<file path="config.mk">
export PLATFORM = asap7
export DESIGN_NAME = alu_issue_ctrl
export DESIGN_NICKNAME = d
export VERILOG_FILES = /design/src/rtl/alu_issue_ctrl_pkg.sv /design/src/rtl/alu_issue_ctrl_regfile.sv /design/src/rtl/alu_issue_ctrl.sv
export SDC_FILE = /design/constraint.sdc
export NUM_CORES = 1
export LEC_CHECK = 0
export BUFFER_PORTS_ARGS = -buffer_cell BUFx2_ASAP7_75t_R
export CAP_MARGIN = 10
export CELL_PAD_IN_SITES_DETAIL_PLACEMENT = 2
export CELL_PAD_IN_SITES_GLOBAL_PLACEMENT = 2
export CORE_MARGIN = 1.5
export CORE_UTILIZATION = 36
export CORNER = BC
export CTS_BUF_LIST = BUFx2_ASAP7_75t_R BUFx4_ASAP7_75t_R BUFx8_ASAP7_75t_R
export CTS_CLUSTER_DIAMETER = 8
export DETAILED_ROUTE_END_ITERATION = 8
export PLACE_DENSITY_LB_ADDON = 0.08
export REMOVE_ABC_BUFFERS = 1
export SLEW_MARGIN = 20
export SYNTH_ARGS = -nofsm -noshare
export SYNTH_HDL_FRONTEND = slang
export SYNTH_HIERARCHICAL = 1
export SYNTH_MINIMUM_KEEP_SIZE = 0
export SYNTH_SLANG_ARGS = --single-unit
</file>
<file path="constraint.sdc">
# times in ps, capacitances in fF
create_clock -name clk -period 260 [get_ports clk]
set_clock_uncertainty 20 [all_clocks]
set_input_delay 13 -clock clk [delete_from_list [all_inputs] [get_ports clk]]
set_output_delay 13 -clock clk [all_outputs]
set_load 0.5 [all_outputs]
</file>
<file path="src/rtl/alu_issue_ctrl_pkg.sv">
// Shared definitions for the ALU issue controller slice.
//   op_e    : instruction opcodes carried on in_op
//   ALU_*   : opALU codes understood by the downstream 16-bit ALU
//   state_e : controller sequencing states
//   alu_code: opcode -> opALU translation
package alu_issue_ctrl_pkg;

    typedef enum logic [1:0] {
        OP_XOR   = 2'b00,
        OP_ADD   = 2'b01,
        OP_SUB   = 2'b10,
        OP_LOADI = 2'b11
    } op_e;

    localparam logic [1:0] ALU_XOR = 2'b00;
    localparam logic [1:0] ALU_ADD = 2'b01;
    localparam logic [1:0] ALU_SUB = 2'b11;

    typedef enum logic [1:0] {
        IDLE = 2'b00,
        EXEC = 2'b01,
        WB   = 2'b10,
        RESP = 2'b11
    } state_e;

    // Settle counter width; covers SETTLE_CYCLES up to 15.
    localparam int unsigned CNT_W = 4;

    function automatic logic [1:0] alu_code(input op_e op);
        logic [1:0] code;
        case (op)
            OP_ADD:  code = ALU_ADD;
            OP_SUB:  code = ALU_SUB;
            default: code = ALU_XOR;
        endcase
        return code;
    endfunction

endpackage

</file>
<file path="src/rtl/alu_issue_ctrl_regfile.sv">
// General register file for the ALU issue controller.
// RF_DEPTH x WIDTH storage, two asynchronous read ports, one synchronous
// write port, asynchronous active-low clear.
//   clk, rst_n         : clock / async clear
//   we_i, waddr_i,
//   wdata_i            : write port (captured on rising edge)
//   raddr1_i/rdata1_o  : read port 1
//   raddr2_i/rdata2_o  : read port 2
module alu_regfile #(
    parameter int unsigned WIDTH    = 16,
    parameter int unsigned RF_DEPTH = 4,
    localparam int unsigned IDX_W   = $clog2(RF_DEPTH)
) (
    input  logic             clk,
    input  logic             rst_n,
    input  logic             we_i,
    input  logic [IDX_W-1:0] waddr_i,
    input  logic [WIDTH-1:0] wdata_i,
    input  logic [IDX_W-1:0] raddr1_i,
    input  logic [IDX_W-1:0] raddr2_i,
    output logic [WIDTH-1:0] rdata1_o,
    output logic [WIDTH-1:0] rdata2_o
);

    logic [WIDTH-1:0] mem_q [RF_DEPTH];

    always_ff @(posedge clk or negedge rst_n) begin
        if (!rst_n) begin
            for (int unsigned i = 0; i < RF_DEPTH; i++) begin
                mem_q[i] <= '0;
            end
        end else if (we_i) begin
            mem_q[waddr_i] <= wdata_i;
        end
    end

    assign rdata1_o = mem_q[raddr1_i];
    assign rdata2_o = mem_q[raddr2_i];

endmodule

</file>
<file path="src/rtl/alu_issue_ctrl.sv">
// Sequencer in front of the 16-bit ripple ALU.
// Accepts one instruction over in_valid/in_ready, drives the ALU operands and
// opALU code for SETTLE_CYCLES cycles, captures the result, writes it back to
// the register file and offers it downstream over out_valid/out_ready.
//   clk, rst_n                       : clock, async active-low reset
//   in_valid/in_ready                : instruction handshake
//   in_op, in_rd, in_rs1, in_rs2,
//   in_imm                           : instruction fields
//   alu_a, alu_b, alu_op             : registered ALU operands / opALU
//   alu_r                            : ALU result (carry bit ignored)
//   out_valid/out_ready              : result handshake
//   out_data, out_rd, out_zero       : result value, destination, zero flag
module alu_issue_ctrl
    import alu_issue_ctrl_pkg::*;
#(
    parameter int unsigned WIDTH         = 16,
    parameter int unsigned RF_DEPTH      = 4,
    parameter int unsigned SETTLE_CYCLES = 2,
    localparam int unsigned IDX_W        = $clog2(RF_DEPTH)
) (
    input  logic             clk,
    input  logic             rst_n,
    input  logic             in_valid,
    output logic             in_ready,
    input  logic [1:0]       in_op,
    input  logic [IDX_W-1:0] in_rd,
    input  logic [IDX_W-1:0] in_rs1,
    input  logic [IDX_W-1:0] in_rs2,
    input  logic [WIDTH-1:0] in_imm,
    output logic [WIDTH-1:0] alu_a,
    output logic [WIDTH-1:0] alu_b,
    output logic [1:0]       alu_op,
    input  logic [WIDTH:0]   alu_r,
    output logic             out_valid,
    input  logic             out_ready,
    output logic [WIDTH-1:0] out_data,
    output logic [IDX_W-1:0] out_rd,
    output logic             out_zero
);

    localparam logic [CNT_W-1:0] CNT_LOAD = CNT_W'(SETTLE_CYCLES - 1);

    state_e             state_q,    state_d;
    logic [CNT_W-1:0]   cnt_q,      cnt_d;
    logic [IDX_W-1:0]   rd_q,       rd_d;
    logic [WIDTH-1:0]   alu_a_q,    alu_a_d;
    logic [WIDTH-1:0]   alu_b_q,    alu_b_d;
    logic [1:0]         alu_op_q,   alu_op_d;
    logic [WIDTH-1:0]   out_data_q, out_data_d;
    logic [IDX_W-1:0]   out_rd_q,   out_rd_d;
    logic               out_zero_q, out_zero_d;

    logic               rf_we;
    logic [IDX_W-1:0]   rf_waddr;
    logic [WIDTH-1:0]   rf_wdata;
    logic [WIDTH-1:0]   rf_rd1;
    logic [WIDTH-1:0]   rf_rd2;

    logic               unused_carry;
    assign unused_carry = alu_r[WIDTH];

    // Operands are read straight from the incoming indices on the accept edge,
    // so rs1/rs2/op need no holding registers; only rd survives to writeback.
    alu_regfile #(
        .WIDTH    (WIDTH),
        .RF_DEPTH (RF_DEPTH)
    ) u_regfile (
        .clk      (clk),
        .rst_n    (rst_n),
        .we_i     (rf_we),
        .waddr_i  (rf_waddr),
        .wdata_i  (rf_wdata),
        .raddr1_i (in_rs1),
        .raddr2_i (in_rs2),
        .rdata1_o (rf_rd1),
        .rdata2_o (rf_rd2)
    );

    always_ff @(posedge clk or negedge rst_n) begin
        if (!rst_n) begin
            state_q    <= IDLE;
            cnt_q      <= '0;
            rd_q       <= '0;
            alu_a_q    <= '0;
            alu_b_q    <= '0;
            alu_op_q   <= ALU_XOR;
            out_data_q <= '0;
            out_rd_q   <= '0;
            out_zero_q <= 1'b0;
        end else begin
            state_q    <= state_d;
            cnt_q      <= cnt_d;
            rd_q       <= rd_d;
            alu_a_q    <= alu_a_d;
            alu_b_q    <= alu_b_d;
            alu_op_q   <= alu_op_d;
            out_data_q <= out_data_d;
            out_rd_q   <= out_rd_d;
            out_zero_q <= out_zero_d;
        end
    end

    always_comb begin
        state_d    = state_q;
        cnt_d      = cnt_q;
        rd_d       = rd_q;
        alu_a_d    = alu_a_q;
        alu_b_d    = alu_b_q;
        alu_op_d   = alu_op_q;
        out_data_d = out_data_q;
        out_rd_d   = out_rd_q;
        out_zero_d = out_zero_q;
        rf_we      = 1'b0;
        rf_waddr   = rd_q;
        rf_wdata   = out_data_q;

        case (state_q)
            IDLE: begin
                if (in_valid) begin
                    rd_d = in_rd;
                    if (op_e'(in_op) == OP_LOADI) begin
                        rf_we      = 1'b1;
                        rf_waddr   = in_rd;
                        rf_wdata   = in_imm;
                        out_data_d = in_imm;
                        out_rd_d   = in_rd;
                        out_zero_d = (in_imm == '0);
                        state_d    = RESP;
                    end else begin
                        alu_a_d  = rf_rd1;
                        alu_b_d  = rf_rd2;
                        alu_op_d = alu_code(op_e'(in_op));
                        cnt_d    = CNT_LOAD;
                        state_d  = EXEC;
                    end
                end
            end
            EXEC: begin
                // The result is captured on the edge leaving EXEC, while the
                // opALU code is still applied; WB then only writes it back.
                if (cnt_q == '0) begin
                    out_data_d = alu_r[WIDTH-1:0];
                    out_rd_d   = rd_q;
                    out_zero_d = (alu_r[WIDTH-1:0] == '0);
                    alu_op_d   = ALU_XOR;
                    state_d    = WB;
                end else begin
                    cnt_d = cnt_q - 1'b1;
                end
            end
            WB: begin
                rf_we   = 1'b1;
                state_d = RESP;
            end
            RESP: begin
                if (out_ready) begin
                    state_d = IDLE;
                end
            end
            default: state_d = IDLE;
        endcase
    end

    assign in_ready  = rst_n && (state_q == IDLE);
    assign out_valid = (state_q == RESP);
    assign alu_a     = alu_a_q;
    assign alu_b     = alu_b_q;
    assign alu_op    = alu_op_q;
    assign out_data  = out_data_q;
    assign out_rd    = out_rd_q;
    assign out_zero  = out_zero_q;

endmodule

</file>
==> impl_metrics.env, run 1 <==
export IMPL_grt_usage=0.101
export IMPL_vias_per_cell=7.03
export IMPL_hp_class="primary input to asynchronous set/reset pin"
export IMPL_firstDrtPassIters=4
export IMPL_die_h_um=20.3
export IMPL_cts_max_level=4
export IMPL_syn2layout_area_growth_pct=26.8
export IMPL_cp_data_required_time_ps=293
export IMPL_crit_arrival_ps=287
export IMPL_core_um2=294
export IMPL_cts_tree="built"
export IMPL_initial_core_util=0.367
export IMPL_final_cell_mix="247 x BUFx2, 168 x AO21x1, 126 x INVx1, 125 x DFFASRHQNx1, 125 x TIEHIx1"
export IMPL_vias=9321
export IMPL_clk_pin_slew_ps=13
export IMPL_clock_latency_ps=61
export IMPL_drc=0
export IMPL_whs_ps=-4.85
export IMPL_grt_first_pass_wirelength_um=5190
export IMPL_multi_input_area_um2=48.9
export IMPL_power_density_nw_per_um2=30400
export IMPL_m4WireLength_um=252
export IMPL_die_area_um2=412
export IMPL_wl_m2_um=1350
export IMPL_endpoint_kind="register"
export IMPL_wl_per_cell_um=2.61
export IMPL_max_freq_mhz=3930
export IMPL_rsz0062_at_grt="false"
export IMPL_finalCritPeriodShare=0.978
export IMPL_status="finished with violations"
export IMPL_post_cts_setup_buffers=0
export IMPL_worstPathMaxFanout=33
export IMPL_finalHoldViolCount=9
export IMPL_grt_pass1_vias=8822
export IMPL_nNetsFinal=1231
export IMPL_drt_iter0_markers=168
export IMPL_clk_path_buf_depth=2
export IMPL_start_kind="register"
export IMPL_switching_share=0.379
export IMPL_intPower_w=0.00258
export IMPL_ir_drop_v=0.00766
export IMPL_synthCells=827
export IMPL_io_pins=100
export IMPL_worst_pin_slew_ps=161
export IMPL_slew_violations=0
export IMPL_p_leak_nw=67.0
export IMPL_cap_violations=0
export IMPL_netlist_area_um2=108
export IMPL_antenna_left=0
export IMPL_p_switching_w=0.00157
export IMPL_dp_cells=1145
export IMPL_relSlewSlack=0.496
export IMPL_synth_avg_cell_area_um2=0.130
export IMPL_async_flop_share=1.00
export IMPL_pwr_share_comb=0.498
export IMPL_gp_congestion=0.539
export IMPL_die_w_um=20.3
export IMPL_design_power_total_w=0.00415
export IMPL_nFillCells=2017
export IMPL_finalSetupViolCount=0
export IMPL_m3WireLength_um=1820
export IMPL_grt_max_degree=84
export IMPL_ys_warn_count=33
export IMPL_dp_hpwl_um=2090
export IMPL_row_count=63
export IMPL_overflow=0
export IMPL_ys_types=37
export IMPL_ys_seq_area_frac=0.439
export IMPL_layout_drive_gt1_share=0.351
export IMPL_final_common_cell="BUFx2"
export IMPL_wirelength_um=3460
export IMPL_root_buffer="BUFx4"
export IMPL_regArea_um2=47.4
export IMPL_port_buffers=98
export IMPL_layout_setup_ws_ps=5.72
export IMPL_cts_buffers=17
export IMPL_antenna_cells=0
export IMPL_power_frac_clock=0.163
export IMPL_stdcell_count=1325
export IMPL_violations="negative hold slack"
export IMPL_cts_num_sinks=125
export IMPL_ys_seq_elements=125
export IMPL_pre_cts_slack_ps=16.7
export IMPL_critPathKind="register to register"
export IMPL_period_needed_ps=254
export IMPL_pwr_share_seq=0.339
export IMPL_dominantRegCellSynth="DFFASRHQNx1"
==> cell usage after synthesis, types with 4 or more instances <==
cell | number | area [um2]
AO21x1 | 168 | 14.7
NOR2x1 | 85 | 7.44
OR4x1 | 22 | 2.25
AO21x2 | 10 | 1.02
OA211x2 | 50 | 5.83
AND4x1 | 17 | 1.74
AO22x1 | 4 | 0.525
DFFASRHQNx1 | 125 | 47.4
BUFx2 | 34 | 2.48
BUFx6f | 16 | 2.33
NAND2x1 | 35 | 3.06
OA21x2 | 36 | 3.67
OR3x1 | 20 | 1.75
INVx2 | 4 | 0.233
AND3x1 | 35 | 3.06
BUFx3 | 9 | 0.787
INVx1 | 126 | 5.51
==> flip-flops by register name, summed over array words and instances (netlist names) <==
register,flops
out_data,16
u_regfile/mem_q,64
cnt_q,4
rd_q,2
alu_op,2
alu_a,16
alu_b,16
state_q,2
out_rd,2
out_zero,1
==> metal layers <==
metal / GRT usage / vias up / part of all wire
M4: 0.0289 / 55 / 0.073
M6: 0 / 0 / 0
M5: 0.0152 / 0 / 0.014
M7: 0 / - / 0
M2: 0.219 / 5411 / 0.39
M3: 0.226 / 467 / 0.52
M1: - / 3388 / -
==> stage by stage <==
stage	setup TNS (ps)	util	instance area (um2)
2_1_floorplan	-12859	-	107
3_3_place_gp	0	0.414	122
3_5_place_dp	0	0.414	122
4_1_cts	0	0.465	137
5_1_grt	0	0.465	137
6_report	0	0.465	137
==> layout make-up <==
type                       count  area share
clock buffer                  22      0.0261
clock inverter                10     0.00565
inverter                     130      0.0420
multi-input combinational    509       0.357
sequential                   125       0.347
tap                          126      0.0269
tie                          125      0.0400
timing repair buffer         278       0.156
==> worst paths after layout <==
path,start,cells after the start,endpoint,slack [ps]
max,state_q[1],7,out_data[4],6
min in group clk,in_imm[3],5,u_regfile/mem_q[3],3
max reg2reg,state_q[1],7,out_data[4],6
min reg2reg,out_zero,1,out_zero,20
min,rst_n,5,u_regfile/mem_q[18],-5
max in group asynchronous,rst_n,7,out_data[14],151
==> power by group through the flow <==
stage / sequential, W / clock (W) / combinational (W)
after global placement: 0.00141 / 0 / 0.00186
after floorplan: 0.00141 / 0 / 0.00137
after global routing: 0.00143 / 0.000711 / 0.00217
final: 0.00141 / 0.000679 / 0.00207
after CTS: 0.00140 / 0.000685 / 0.00204
after detailed placement: 0.00142 / 0 / 0.00188
==> repair_timing <==
item                                   4_1_cts  5_1_grt
hold buffers                               148        0
setup endpoints to repair                    0       12
gates resized for setup                      0        1
endpoints found under the hold margin      220        0
==> worst max-delay path, stage by stage (launching register included) <==
cell         delay, ps
DFFASRHQNx1         46
AND5x2              36
BUFx6f              27
AO31x2              40
BUFx6f              23
NOR2x1              11
AO21x2              20
BUFx2               13
==> logic make-up (layout without fill, tap and decap cells) <==
family,after synthesis,count (layout),synth area share
flops,125,125,0.439
compound gates,281,281,0.256
simple gates,227,227,0.195
other cells,2,125,0.000811
xor+xnor,1,1,0.00149
buf+inv,191,440,0.107
Power figures use the tool's default switching activity.
==> run 2: changes to the inputs <==
Settings changed: SYNTH_HIERARCHICAL 1 to default, SYNTH_MINIMUM_KEEP_SIZE 0 to default.
==> run 2 against run 1 <==
Compared with the run above:
- total power grew 6.4%
- fmax grew 3.2%
- sequential share of layout area shrank 0.36 points
- synthesized cell count shrank 5.1%
- first-iteration DRC count grew 120%
- design area grew 1.1%
- critical path type unchanged
- via count grew 5.0%
- die area is essentially flat
- global-route usage grew 0.61 points
- utilization grew 0.49 points
- the flow now finishes without violations
- register-to-register slack gained 8 ps
- clock power is essentially flat
==> impl_metrics.env, run 2 <==
export IMPL_status="finished, final reports clean"
export IMPL_multi_input_area_um2=49.9
export IMPL_layout_drive_gt1_share=0.433
export IMPL_stdcell_count=1285
export IMPL_regToRegSetupSlack_ps=14
export IMPL_worstPathMaxFanout=9
export IMPL_netlist_area_um2=108
export IMPL_ys_seq_elements=125
export IMPL_cp_num_buf_inv=3
export IMPL_io_pins=100
export IMPL_synthCells=785
export IMPL_final_common_cell="BUFx2"
export IMPL_finalHoldViolCount=0
export IMPL_grt_usage=0.108
export IMPL_vias=9788
export IMPL_r2r_cells=6
export IMPL_start_kind="register"
export IMPL_final_util=0.470
export IMPL_nFillCells=1982
export IMPL_cp_data_required_time_ps=287
export IMPL_overflow=0
export IMPL_period_needed_ps=246
export IMPL_timing_rr_end="state_q[0]"
export IMPL_die_w_um=20.3
export IMPL_cpPeakStageDelay_ps=67
export IMPL_finalCritPeriodShare=0.948
export IMPL_synth_avg_cell_area_um2=0.138
export IMPL_drt_iter0_markers=372
export IMPL_rsz0062_at_grt="false"
export IMPL_cts_buffers=17
export IMPL_dominantRegCellSynth="DFFASRHQNx1"
export IMPL_nNetsFinal=1192
export IMPL_row_count=63
export IMPL_async_flop_share=1.00
export IMPL_syn2layout_area_growth_pct=28.0
export IMPL_wirelength_um=3680
export IMPL_firstDrtPassIters=4
export IMPL_initial_core_util=0.367
export IMPL_regArea_um2=47.4
export IMPL_antenna_cells=0
export IMPL_largest_register="u_regfile.mem_q"
export IMPL_synth_area_leaders="DFFASRHQNx1 44%, OA21x2 9.1%, AO221x1 8.6%"
export IMPL_cts_max_level=4
export IMPL_grt_pass1_vias=9199
export IMPL_synth_common_cells="130 x INVx1, 125 x DFFASRHQNx1, 96 x OA21x2"
export IMPL_cts_num_sinks=125
export IMPL_yosysMostFrequentCell="INVx1"
export IMPL_gp_congestion=0.560
export IMPL_die_area_um2=413
export IMPL_drc=0
export IMPL_vias_per_cell=7.62
export IMPL_ys_warn_count=1
export IMPL_clk_pin_slew_ps=14
export IMPL_crit_family="flip-flops"
export IMPL_p_leak_nw=67.5
export IMPL_worst_pin_slew_ps=96.4
export IMPL_ir_drop_v=0.00773
export IMPL_startpoint="state_q[1]"
export IMPL_dp_cells=1124
export IMPL_grt_first_pass_wirelength_um=5460
export IMPL_critPathKind="register to register"
export IMPL_die_h_um=20.3
export IMPL_max_freq_mhz=4060
export IMPL_largest_register_ff_count=64
export IMPL_cts_resized=0
export IMPL_clock_latency_ps=61
export IMPL_cap_violations=0
export IMPL_endpoint="state_q[0]"
export IMPL_relSlewSlack=0.699
export IMPL_cts_tree="built"
export IMPL_antenna_left=0
export IMPL_clk_path_buf_depth=2
export IMPL_netlist_area_leader_share=0.439
export IMPL_cpMaxStageDelayCell="DFFASRHQNx1"
export IMPL_cp_depth=6
export IMPL_endpoint_kind="register"
export IMPL_crit_arrival_ps=273
export IMPL_dp_hpwl_um=2460
export IMPL_finalSetupViolCount=0
export IMPL_hp_class="primary input to asynchronous set/reset pin"
export IMPL_core_um2=294
export IMPL_root_buffer="BUFx4"
export IMPL_reg2reg_from="state_q[1]"
export IMPL_ys_types=30
export IMPL_yosys_area_top_type="DFFASRHQNx1"
export IMPL_ys_seq_area_frac=0.439
export IMPL_wl_per_cell_um=2.86
export IMPL_slew_violations=0
export IMPL_port_buffers=98
export IMPL_power_density_nw_per_um2=32000
export IMPL_grt_max_degree=61
export IMPL_path_cells="BUFx3 -> INVx1 -> OR3x1 -> OA211x2 -> AOI21x1 -> BUFx2"
export IMPL_final_cell_mix="226 x BUFx2, 130 x INVx1, 125 x DFFASRHQNx1, 125 x TIEHIx1, 96 x OA21x2"
## run 2: cell types whose count changed in the layout (fill, tap and decap cells not counted), moves of 31 or more
cell / delta
AO21x1: -149
NOR2x1: -68
AO221x1: +64
OA21x2: +60
OR3x1: +37
NAND2x1: +33
AND3x1: -31
## run 2: power by group
group | leakage, nW | switching [W] | internal (W)
Clock | 3.59 | 0.000329 | 0.000351
Sequential | 14.7 | 0.000253 | 0.00129
Combinational | 49.1 | 0.00105 | 0.00115
## run 2: through the flow
stage	instance area (um2)	total power, W	hold WS (ps)	setup slack (ps)	setup TNS (ps)
floorplan	109	0.00300	-23.9	-99.1	-7303
global placement	124	0.00354	-2.14	25.1	0
detailed placement	124	0.00359	-2.29	21.4	0
CTS	138	0.00441	0.246	6.49	0
global route	138	0.00458	0.379	6.89	0
finish	138	0.00442	2.58	13.6	0
## run 2: final cells by class
cell class / count / area share
timing repair buffer: 280 / 0.156
clock inverter: 12 / 0.00907
inverter: 131 / 0.0416
tap: 126 / 0.0266
multi-input combinational: 467 / 0.361
sequential: 125 / 0.343
clock buffer: 19 / 0.0235
tie: 125 / 0.0396
## run 2: logic make-up after synthesis
kind of cell / Yosys count / share of synthesized area
AOI/OAI and AO/OA: 285 / 0.310
buffers and inverters: 192 / 0.0983
and+or+nand+nor: 182 / 0.152
DFF: 125 / 0.439
other: 1 / 0.000405
## run 2: tightest hold or removal path, delay by kind of cell
kind | cells | cell delay, ps
buffers and inverters | 6 | 95
## run 2: how the worst min path moves through the flow
stage,slack [ps],start,end,cells past startpoint
finish,3,rst_n,alu_b[13],6
detailed placement,-2,rst_n,alu_b[13],1
floorplan,-24,rst_n,alu_a[0],0
global placement,-2,rst_n,alu_b[13],1
global route,0.4,alu_r[5],out_data[5],6
CTS,0.2,alu_r[5],out_data[5],6
## run 2: repair_timing
| action | in CTS | in global routing |
|---|---|---|
| hold endpoints to repair | 215 | 1 |
| setup buffers | 0 | 1 |
| hold buffers | 128 | 1 |
| setup endpoints to repair | 0 | 2 |
## run 2: per-layer routing
layer	wire length, um	track usage	vias up	part of all wire
M1	-	-	3392	-
M2	1360	0.241	5623	0.37
M3	1890	0.233	677	0.51
M4	322	0.0229	96	0.088
M5	102	0.0245	0	0.028
M6	0	0	0	0
M7	0	0	-	0
==> run 3: changes to the inputs <==
Settings changed: ABC_AREA from default to 1, CORE_UTILIZATION 36 to 37.
==> run 3 against run 2 <==
Compared with the run above:
- utilization fell by 0.46 points
- die area grew 11%
- non-clock buffer count rose by 8
- critical path depth up 3
- clock power down 5.6%
- synthesized cell count up 17%
- combinational power is 24% higher
- first-iteration DRC count shrank 59%
- total power grew 8.0%
- flip-flop and latch count stayed put
- largest cell class unchanged
==> impl_metrics.env, run 3 <==
export IMPL_max_freq_mhz=4000
export IMPL_finalCritPeriodShare=0.961
export IMPL_power_density_nw_per_um2=30900
export IMPL_largest_register="u_regfile.mem_q"
export IMPL_slew_violations=0
export IMPL_grt_first_pass_wirelength_um=5400
export IMPL_p_leak_nw=73.1
export IMPL_clk_path_buf_depth=2
export IMPL_cts_max_level=4
export IMPL_final_cell_mix="246 x BUFx2, 143 x INVx1, 135 x OAI21x1, 125 x DFFASRHQNx1, 125 x TIEHIx1"
export IMPL_drt_iter0_markers=152
export IMPL_regToRegSetupSlack_ps=10
export IMPL_hp_class="primary input to register"
export IMPL_m2_usage=0.205
export IMPL_critPathKind="register to register"
export IMPL_syn2layout_area_growth_pct=23.5
export IMPL_largest_register_ff_count=64
export IMPL_gr_usage_m4=0.0229
export IMPL_worstPathMaxFanout=15
export IMPL_timing_rr_end="out_data[1]"
export IMPL_drc=0
export IMPL_yosysMostFrequentCell="INVx1"
export IMPL_r2r_cells=9
export IMPL_grt_pass1_vias=9526
export IMPL_cts_tree="built"
export IMPL_overflow=0
export IMPL_multi_input_area_um2=64.8
export IMPL_layout_drive_gt1_share=0.292
export IMPL_netlist_area_leader_share=0.378
export IMPL_firstDrtPassIters=4
export IMPL_reg2reg_from="cnt_q[0]"
export IMPL_synthCells=922
export IMPL_ys_types=27
export IMPL_vias=9597
export IMPL_whs_ps=5.51
export IMPL_async_flop_share=1.00
export IMPL_wirelength_um=3500
export IMPL_netlist_area_um2=125
export IMPL_yosys_area_top_type="DFFASRHQNx1"
export IMPL_crit_arrival_ps=275
export IMPL_status="finished, final reports clean"
export IMPL_port_buffers=98
export IMPL_cap_violations=0
export IMPL_startpoint="cnt_q[0]"
export IMPL_ys_warn_count=1
export IMPL_pre_cts_slack_ps=6.65
export IMPL_clock_latency_ps=61
export IMPL_nFillCells=2311
export IMPL_endpoint_kind="register"
export IMPL_row_count=67
export IMPL_use_m3=0.210
export IMPL_hold_end="u_regfile.mem_q[23]"
export IMPL_antenna_left=0
export IMPL_relSlewSlack=0.619
export IMPL_layout_setup_ws_ps=10.0
export IMPL_ys_seq_elements=125
export IMPL_cts_num_sinks=125
export IMPL_vias_per_cell=6.71
export IMPL_grt_usage=0.0950
export IMPL_gp_congestion=0.534
export IMPL_cp_data_required_time_ps=285
export IMPL_die_h_um=21.4
export IMPL_dominantRegCellSynth="DFFASRHQNx1"
export IMPL_grt_max_degree=54
export IMPL_start_kind="register"
export IMPL_ir_drop_v=0.00757
export IMPL_root_buffer="BUFx4"
export IMPL_initial_core_util=0.377
export IMPL_period_needed_ps=250
export IMPL_synth_avg_cell_area_um2=0.136
export IMPL_io_pins=100
export IMPL_clk_pin_slew_ps=15
export IMPL_core_um2=332
export IMPL_regArea_um2=47.4
export IMPL_cts_buffers=17
export IMPL_synth_area_leaders="DFFASRHQNx1 38%, OAI21x1 13%, NAND3x1 9.4%"
export IMPL_hold_start="in_imm[7]"
export IMPL_grt_busiest_layer="M3"
export IMPL_dp_hpwl_um=2300
export IMPL_whs_path_depth=7
export IMPL_finalHoldViolCount=0
export IMPL_synth_common_cells="143 x INVx1, 135 x OAI21x1, 125 x DFFASRHQNx1"
export IMPL_rsz0062_at_grt="false"
export IMPL_finalSetupViolCount=0
export IMPL_wl_per_cell_um=2.45
export IMPL_antenna_cells=0
export IMPL_nNetsFinal=1329
export IMPL_die_area_um2=458
export IMPL_worst_pin_slew_ps=122
export IMPL_final_common_cell="BUFx2"
export IMPL_die_w_um=21.4
export IMPL_ys_seq_area_frac=0.378
## run 3: cell count changes after synthesis, moves of 45 or more
| cell | before | now |
|---|---|---|
| NAND3x1 | 1 | 73 |
| OAI21x1 | 1 | 135 |
| OA211x2 | 67 | 0 |
| AO21x1 | 19 | 104 |
| AO221x1 | 64 | 0 |
| OR3x1 | 57 | 0 |
| OA21x2 | 96 | 36 |
| AOI21x1 | 12 | 57 |
## run 3: how the worst max path moves through the flow
stage                               end  slack, ps  cells past startpoint
finish                      out_data[1]         10                      9
global route               out_data[10]          2                     11
CTS                            cnt_q[2]          3                      8
detailed placement             cnt_q[1]          7                      8
global placement               cnt_q[2]          9                      8
floorplan           u_regfile.mem_q[53]       -191                      7
## run 3: through the flow
| stage | cell area (um2) | util | cells | setup TNS (ps) | power (W) |
|---|---|---|---|---|---|
| 2_1_floorplan | 124 | - | 977 | -16595 | 0.00330 |
| 3_3_place_gp | 140 | 0.421 | 1253 | 0 | 0.00394 |
| 3_5_place_dp | 140 | 0.421 | 1253 | 0 | 0.00397 |
| 4_1_cts | 154 | 0.465 | 1428 | 0 | 0.00479 |
| 5_1_grt | 155 | 0.466 | 1430 | 0 | 0.00498 |
| 6_report | 155 | 0.466 | 1430 | 0 | 0.00477 |
## run 3: layout make-up
class / instances / share of cell area
Tie cell: 125 / 0.0354
Sequential cell: 125 / 0.306
Multi-Input combinational cell: 582 / 0.419
Clock inverter: 8 / 0.00330
Timing Repair Buffer: 288 / 0.146
Tap cell: 134 / 0.0253
Inverter: 145 / 0.0414
Clock buffer: 23 / 0.0229
## run 3: metal layers
layer  vias up  wire (um)
M3         326       1860
M4          76        195
M2        5583       1370
M6           0          0
M1        3612          -
M5           0         73
M7           -          0
## run 3: logic make-up after synthesis
logic type	after synthesis	synth area share
AO/OA/AOI/OAI	349	0.299
AND/OR/NAND/NOR	233	0.217
buffers and inverters	214	0.105
flip-flops	125	0.378
other	1	0.000349
## run 3: what timing repair did
action | CTS | global route
hold endpoints to repair | 219 | 1
hold buffers | 144 | 1
endpoints found under the setup margin | 0 | 10
resized for setup | 0 | 4
setup buffers | 0 | 1
## run 3: power breakdown
part           switching [W]  internal [W]  total [W]
Sequential          0.000201       0.00120    0.00140
Clock               0.000289      0.000353   0.000642
Combinational        0.00168       0.00105    0.00273
Total                0.00217       0.00260    0.00477
## run 3: worst max-delay path, cell delays in order, from the launching register on
cell         delay (ps)
DFFASRHQNx1          59
AND3x1               21
NAND2x1              18
NOR2x1               21
NOR2x2               15
BUFx6f               21
NOR2x1               12
BUFx2                16
AOI21x1               9
BUFx2                14
